==> src/rtl/proc_timers_pkg.sv <==
// proc_timers_pkg: shared constants for the process timer bank.
// Control op bit positions, read register codes, write-word field positions.
package proc_timers_pkg;

    // ctrl op bit indices (data_in[7:0])
    localparam int CTRL_TCLR  = 0;  // clear all ticker counters
    localparam int CTRL_PER   = 1;  // load ticker period
    localparam int CTRL_BIND  = 2;  // bind timer to ticker
    localparam int CTRL_CLR   = 3;  // clear ready/overrun
    localparam int CTRL_EN    = 4;  // enable timer
    localparam int CTRL_DIS   = 5;  // disable timer
    localparam int CTRL_FORCE = 6;  // force ready
    localparam int CTRL_BANK  = 7;  // select read bank

    // read register select codes
    localparam logic [1:0] RD_READY = 2'd0;
    localparam logic [1:0] RD_OVR   = 2'd1;
    localparam logic [1:0] RD_EN    = 2'd2;
    localparam logic [1:0] RD_CAP   = 2'd3;

    // write word field positions
    localparam int CTRL_LSB  = 0;
    localparam int WHICH_LSB = 8;
    localparam int DATA_LSB  = 16;

    // bind data bits
    localparam int BIND_ONESHOT = 15;
    localparam int BIND_IRQEN   = 14;

    localparam int TSEL_W = 4;
    localparam int BANK_W = 3;

endpackage

==> src/rtl/proc_timer_cell.sv <==
// proc_timer_cell: one process timer (ticker select, mode, enable, ready,
// sticky overrun). irqen storage exists only with PROC_TIMERS_IRQ_EN.
module proc_timer_cell
    import proc_timers_pkg::*;
#(
    parameter int NUM_TICKERS = 8
) (
    input  logic                         clk,
    input  logic                         rst_n,
    input  logic [NUM_TICKERS-1:0]       expire,
    input  logic                         sel,
    input  logic [CTRL_FORCE:CTRL_BIND]  ops,
    input  logic [TSEL_W-1:0]            bind_tsel,
    input  logic                         bind_oneshot,
`ifdef PROC_TIMERS_IRQ_EN
    input  logic                         bind_irqen,
    output logic                         irq_req,
`endif
    output logic                         en,
    output logic                         ready,
    output logic                         overrun
);

    logic [TSEL_W-1:0]      tsel;
    logic                   oneshot;
    logic [2**TSEL_W-1:0]   exp_pad;
    logic                   hit;
    logic                   en_wr;

    // expiry of the bound ticker, and enable state as it stands after a write
    always_comb begin
        exp_pad                  = '0;
        exp_pad[NUM_TICKERS-1:0] = expire;
        hit   = en & exp_pad[tsel];
        en_wr = (en | ops[CTRL_BIND] | ops[CTRL_EN]) & ~ops[CTRL_DIS];
    end

`ifdef PROC_TIMERS_IRQ_EN
    logic irqen;

    // interrupt enable latched on bind
    always_ff @(posedge clk or negedge rst_n) begin
        if (!rst_n)
            irqen <= 1'b0;
        else if (sel && ops[CTRL_BIND])
            irqen <= bind_irqen;
    end

    assign irq_req = ready & irqen;
`endif

    // bus write takes priority over a coincident expiry, which is dropped
    always_ff @(posedge clk or negedge rst_n) begin
        if (!rst_n) begin
            tsel    <= '0;
            oneshot <= 1'b0;
            en      <= 1'b0;
            ready   <= 1'b0;
            overrun <= 1'b0;
        end else if (sel) begin
            if (ops[CTRL_BIND]) begin
                tsel    <= bind_tsel & TSEL_W'(NUM_TICKERS - 1);
                oneshot <= bind_oneshot;
            end
            en <= en_wr;
            if (ops[CTRL_BIND] || ops[CTRL_CLR]) begin
                ready   <= 1'b0;
                overrun <= 1'b0;
            end
            if (ops[CTRL_FORCE] && en_wr)
                ready <= 1'b1;
        end else if (hit) begin
            ready <= 1'b1;
            if (ready)
                overrun <= 1'b1;
            if (oneshot)
                en <= 1'b0;
        end
    end

endmodule

==> src/rtl/proc_timers_gen.sv <==
// proc_timers_gen: bank of NUM_TIMERS periodic/one-shot process timers fed
// by NUM_TICKERS shared tick dividers; zero-wait-state IO bus slave.
// Optional masked level interrupt enabled by defining PROC_TIMERS_IRQ_EN.
module proc_timers_gen
    import proc_timers_pkg::*;
#(
    parameter int NUM_TIMERS  = 32,
    parameter int NUM_TICKERS = 8,
    parameter int PERIOD_W    = 16
) (
    input  logic        clk,
    input  logic        rst_n,
    input  logic        stb,
    input  logic        we,
    input  logic [1:0]  addr,
    input  logic        tick,
    input  logic [31:0] data_in,
    output logic [31:0] data_out,
    output logic        ack,
    output logic        irq
);

    logic                   wr;
    logic [7:0]             ctrl;
    logic [7:0]             which;
    logic [15:0]            wdata;
    logic                   tkr_ok;
    logic [BANK_W-1:0]      bank;

    assign wr     = stb & we;
    assign ctrl   = data_in[CTRL_LSB +: 8];
    assign which  = data_in[WHICH_LSB +: 8];
    assign wdata  = data_in[DATA_LSB +: 16];
    assign tkr_ok = 32'(which) < NUM_TICKERS;
    assign ack    = stb;

    // ---------------- tickers ----------------
    logic [NUM_TICKERS-1:0][PERIOD_W-1:0] period;
    logic [NUM_TICKERS-1:0][PERIOD_W-1:0] cnt;
    logic [NUM_TICKERS-1:0]               tclr;
    logic [NUM_TICKERS-1:0]               per_wr;
    logic [NUM_TICKERS-1:0]               expire;

    for (genvar i = 0; i < NUM_TICKERS; i++) begin : g_tkr
        assign per_wr[i] = wr & tkr_ok & ctrl[CTRL_PER] & (which == 8'(i));
        assign tclr[i]   = (wr & tkr_ok & ctrl[CTRL_TCLR]) | per_wr[i];
        // a counter clear on the same edge suppresses the expiry
        assign expire[i] = tick & ~tclr[i] & (period[i] != '0)
                         & (cnt[i] == period[i] - PERIOD_W'(1));

        // period load and tick counting; wraps to 0 on expiry
        always_ff @(posedge clk or negedge rst_n) begin
            if (!rst_n) begin
                period[i] <= '0;
                cnt[i]    <= '0;
            end else begin
                if (per_wr[i])
                    period[i] <= wdata[PERIOD_W-1:0];
                if (tclr[i] || expire[i])
                    cnt[i] <= '0;
                else if (tick && period[i] != '0)
                    cnt[i] <= cnt[i] + PERIOD_W'(1);
            end
        end
    end

    // ---------------- timers ----------------
    logic [NUM_TIMERS-1:0] en_v, rdy_v, ovr_v, tmr_sel;
`ifdef PROC_TIMERS_IRQ_EN
    logic [NUM_TIMERS-1:0] irq_v;
`endif

    for (genvar i = 0; i < NUM_TIMERS; i++) begin : g_tmr
        assign tmr_sel[i] = wr & (which == 8'(i)) & (|ctrl[CTRL_FORCE:CTRL_BIND]);

        proc_timer_cell #(
            .NUM_TICKERS (NUM_TICKERS)
        ) u_cell (
            .clk          (clk),
            .rst_n        (rst_n),
            .expire       (expire),
            .sel          (tmr_sel[i]),
            .ops          (ctrl[CTRL_FORCE:CTRL_BIND]),
            .bind_tsel    (wdata[TSEL_W-1:0]),
            .bind_oneshot (wdata[BIND_ONESHOT]),
`ifdef PROC_TIMERS_IRQ_EN
            .bind_irqen   (wdata[BIND_IRQEN]),
            .irq_req      (irq_v[i]),
`endif
            .en           (en_v[i]),
            .ready        (rdy_v[i]),
            .overrun      (ovr_v[i])
        );
    end

    // read bank select
    always_ff @(posedge clk or negedge rst_n) begin
        if (!rst_n)
            bank <= '0;
        else if (wr && ctrl[CTRL_BANK])
            bank <= wdata[BANK_W-1:0];
    end

`ifdef PROC_TIMERS_IRQ_EN
    // level interrupt: any ready timer with its interrupt enabled
    always_ff @(posedge clk or negedge rst_n) begin
        if (!rst_n)
            irq <= 1'b0;
        else
            irq <= |irq_v;
    end
`else
    assign irq = 1'b0;
`endif

    // ---------------- read-back ----------------
    logic [255:0] rdy_pad, ovr_pad, en_pad;
    logic [7:0]   base;

    // zero-extend status vectors to the full 8-bank space and select window
    always_comb begin
        rdy_pad = '0;
        ovr_pad = '0;
        en_pad  = '0;
        rdy_pad[NUM_TIMERS-1:0] = rdy_v;
        ovr_pad[NUM_TIMERS-1:0] = ovr_v;
        en_pad[NUM_TIMERS-1:0]  = en_v;
        base     = {bank, 5'd0};
        data_out = '0;
        if (rst_n && stb && !we) begin
            case (addr)
                RD_READY: data_out = rdy_pad[base +: 32];
                RD_OVR:   data_out = ovr_pad[base +: 32];
                RD_EN:    data_out = en_pad[base +: 32];
                RD_CAP:   data_out = {8'd0, 8'(NUM_TICKERS), 8'(NUM_TIMERS), 5'd0, bank};
                default:  data_out = '0;
            endcase
        end
    end

endmodule

==> config.mk <==
export PLATFORM = asap7
export DESIGN_NAME = proc_timers_gen
export DESIGN_NICKNAME = d
export VERILOG_FILES = /design/src/rtl/proc_timers_pkg.sv /design/src/rtl/proc_timer_cell.sv /design/src/rtl/proc_timers_gen.sv
export SDC_FILE = /design/constraint.sdc
export NUM_CORES = 1
export LEC_CHECK = 0
export BUFFER_PORTS_ARGS = -buffer_cell BUFx2_ASAP7_75t_R
export CORE_UTILIZATION = 33
export CORNER = WC
export DETAILED_ROUTE_END_ITERATION = 10
export GPL_TIMING_DRIVEN = 1
export MAX_ROUTING_LAYER = M5
export PLACE_DENSITY_LB_ADDON = 0.2
export SYNTH_ARGS = -nofsm -noshare
export SYNTH_HDL_FRONTEND = slang
export SYNTH_SLANG_ARGS = --single-unit
==> constraint.sdc <==
# times in ps, capacitances in fF
create_clock -name clk -period 800 [get_ports clk]
set_clock_uncertainty 15 [all_clocks]
set_input_delay 40 -clock clk [delete_from_list [all_inputs] [get_ports clk]]
set_output_delay 40 -clock clk [all_outputs]
set_load 0.5 [all_outputs]
==> impl_metrics.yaml <==
sta:
  finalHoldViolCount: 0
  finalSetupViolCount: 0
  slew_viol_final: 0
  finalCritPeriodShare_pct: 97.17
  finalCriticalPeriod_ps: 777.3
  worst_pin_slew_ps: 255.0
  hold_ws_ps: 3.710
  slew_headroom_pct: 20.31
  max_freq_mhz: 1286
logic_synthesis:
  yosysWarnings: 1
  syn-cell-area_um2: 497.2
  ys_ff_latch: 483
  netlist_instances: 3673
  synth_area_per_cell_um2: 0.1354
  ys_async_sr_fraction_pct: 100.0
  synth_seq_area_share_pct: 36.83
  ys.flop_type: "DFFASRHQNx1"
  yosys.cell_types.count: 51
finish:
  n_fill_cell: 7394
  diodes: 0
  postLayoutCoreUtil_pct: 36.66
  stdcell_count: 4650
  drive_above_1_share_pct: 28.61
  area.growth.synth_to_final_pct: 10.38
  final_cell_mix: "DFFASRHQNx1, TIEHIx1, NAND2x1"
  final_nets: 4308
floorplan:
  die_area_mm2: 0.001666
  start_util_pct: 33.21
  die_x_um: 40.81
  coreArea_mm2: 0.001497
  rows: 143
  num_io_pins: 73
  die_h_um: 40.81
global_route:
  grt_pass1_vias: 32419
  grt_pass1_wl_mm: 20.48
  grt_usage_pct: 12.97
  grt_max_degree: 80
  grt_remaining_overflow: 0
pwr:
  power.leakage_nw: 5919
  ir_drop_v: 0.001351
  power_per_cell_area_mw_per_mm2: 3246
detailed_routing:
  ant_nets: 0
  vias: 38279
  route.m3.wl_mm: 6.817
  wl_m2_mm: 5.981
  dr.first_iter.drc_count: 902
  routed_wl_mm: 14.31
  via_per_inst: 8.232
  wl_per_cell_um: 3.078
  dr.pass1.iters: 7
  wl_m4_mm: 1.254
  route.detailed.drc: 0
placed_design:
  portBuffers: 71
  dp_cells: 4495
  dp_hpwl_mm: 9.458
  place.gp.congestion: 0.6367
outcome:
  outcome: "complete, no violations"
min_path:
  hold_class: "in -> async"
setup_path:
  cp-startpoint: "period[51]$_DFFE_PN0P_"
  cp-endpoint: "g_tmr[11].u_cell.ready$_DFFE_PN0P_"
  rrSetupSlack_ps: 23
  r2r_end: "g_tmr[11].u_cell.ready$_DFFE_PN0P_"
  arrival_ps: 875
  worstReg2RegStart: "period[51]$_DFFE_PN0P_"
  worst_setup_path_end_kind: "flop"
  critPathRequiredTime_ps: 898
  startpoint_type: "flop"
  worstRegToRegCells: 11
  worst-setup-path-type: "reg -> reg"
  critPathMaxFanout: 22
cts:
  cts.path.max_buffers: 3
  cts_buffers: 31
  clock_latency_ps: 159
  cts_sinks: 483
  root_buffer: "BUFx8"
  clk_pin_slew_ps: 23
  h-tree-depth: 1
  cts_tree: "built"
flow_run:
  maxCapViolations: 0
## Yosys cell counts, drive strengths merged, types with 20 or more instances
| master | number | area share (%) |
|---|---|---|
| DFFASRHQN | 483 | 37 |
| NAND2 | 306 | 5.4 |
| AO21 | 301 | 5.3 |
| AND3 | 285 | 5.0 |
| INV | 249 | 2.2 |
| AND2 | 244 | 4.3 |
| BUF | 233 | 3.6 |
| NOR2 | 200 | 3.5 |
| OA21 | 178 | 3.7 |
| XNOR2 | 141 | 4.6 |
| OR3 | 135 | 2.4 |
| AND4 | 133 | 2.7 |
| XOR2 | 97 | 3.1 |
| OAI21 | 87 | 2.0 |
| AND5 | 86 | 2.3 |
| OR4 | 76 | 1.6 |
| OR2 | 74 | 1.3 |
| AOI21 | 62 | 1.5 |
| OA211 | 50 | 1.2 |
| AO32 | 37 | 0.87 |
| OAI22 | 37 | 1.1 |
| OR5 | 28 | 0.66 |
| NOR3 | 20 | 0.65 |
| OA22 | 20 | 0.59 |
## final cells by class
class / count / area (µm²) / share of cell area [%]
Sequential cell: 483 / 183.1 / 33.36
Clock buffer: 51 / 12.52 / 2.282
Timing Repair Buffer: 314 / 24.77 / 4.514
Clock inverter: 5 / 0.5103 / 0.09298
Tap cell: 358 / 10.44 / 1.902
Multi-Input combinational cell: 2706 / 285.4 / 52.00
Inverter: 249 / 10.91 / 1.987
Tie cell: 484 / 21.17 / 3.858
## where the power goes
part	internal, mW	switching [mW]
Combinational	0.328	0.254
Clock	0.259	0.212
Sequential	0.600	0.122
## critical path, cell delays in order (launching register included)
cell,delay [ps]
DFFASRHQNx1,113
AND4x2,82
BUFx3,45
AND5x2,69
XNOR2x1,36
AND4x1,59
AND4x1,54
BUFx6f,52
NAND2x1,21
OA211x2,58
OR5x1,90
NAND2x1,29
## state kept, by name, summed over array words and instances, names as in the netlist
signal	count
cnt	128
period	128
g_tmr.u_cell.tsel	96
g_tmr.u_cell.en	32
g_tmr.u_cell.oneshot	32
g_tmr.u_cell.overrun	32
g_tmr.u_cell.ready	32
bank	3
## worst min-delay path by stage
stage	cells past startpoint	slack [ps]	start	end
after floorplan	0	-3	rst_n	bank[0]$_DFFE_PN0P_
after global placement	1	32	rst_n	g_tmr[25].u_cell.oneshot$_DFFE_PN0P_
after detailed placement	1	32	rst_n	g_tmr[25].u_cell.oneshot$_DFFE_PN0P_
after CTS	5	0.6	rst_n	g_tmr[25].u_cell.oneshot$_DFFE_PN0P_
after global routing	5	0.2	rst_n	g_tmr[25].u_cell.oneshot$_DFFE_PN0P_
final	5	4	rst_n	g_tmr[25].u_cell.oneshot$_DFFE_PN0P_
## per-layer routing
metal / track usage [%] / share of wire [%]
M7: - / 0
M6: - / 0
M5: 1.207 / 1.8
M4: 2.137 / 8.8
M3: 19.92 / 48
M2: 25.29 / 42
## what timing repair did
item                                    4_1_cts  5_1_grt
setup buffers                                 0        4
endpoints found under the hold margin       454        0
hold buffers                                 95        0
gates resized for setup                       0        1
endpoints found under the setup margin        0        4
## metrics by stage
step	worst slack [ps]	power, mW	cell area, µm²	TNS, ps
finish	22.66	1.781	548.8	0
CTS	14.26	1.788	548.3	0
global route	-0.04591	1.843	548.8	-0.04591
detailed placement	29.71	1.313	528.4	0
floorplan	69.05	1.223	518.3	0
global placement	31.31	1.310	528.4	0
## logic make-up (layout without fill, tap and decap cells)
group	Yosys count	count (layout)	share of synthesized area, %
DFF	483	483	36.83
AOI/OAI and AO/OA	866	866	19.38
xor gates and xnor gates	238	238	7.689
buffers and inverters	482	619	5.792
other	2	484	0.01760
and+or+nand+nor	1602	1602	30.29
Power figures use the tool's default switching activity.
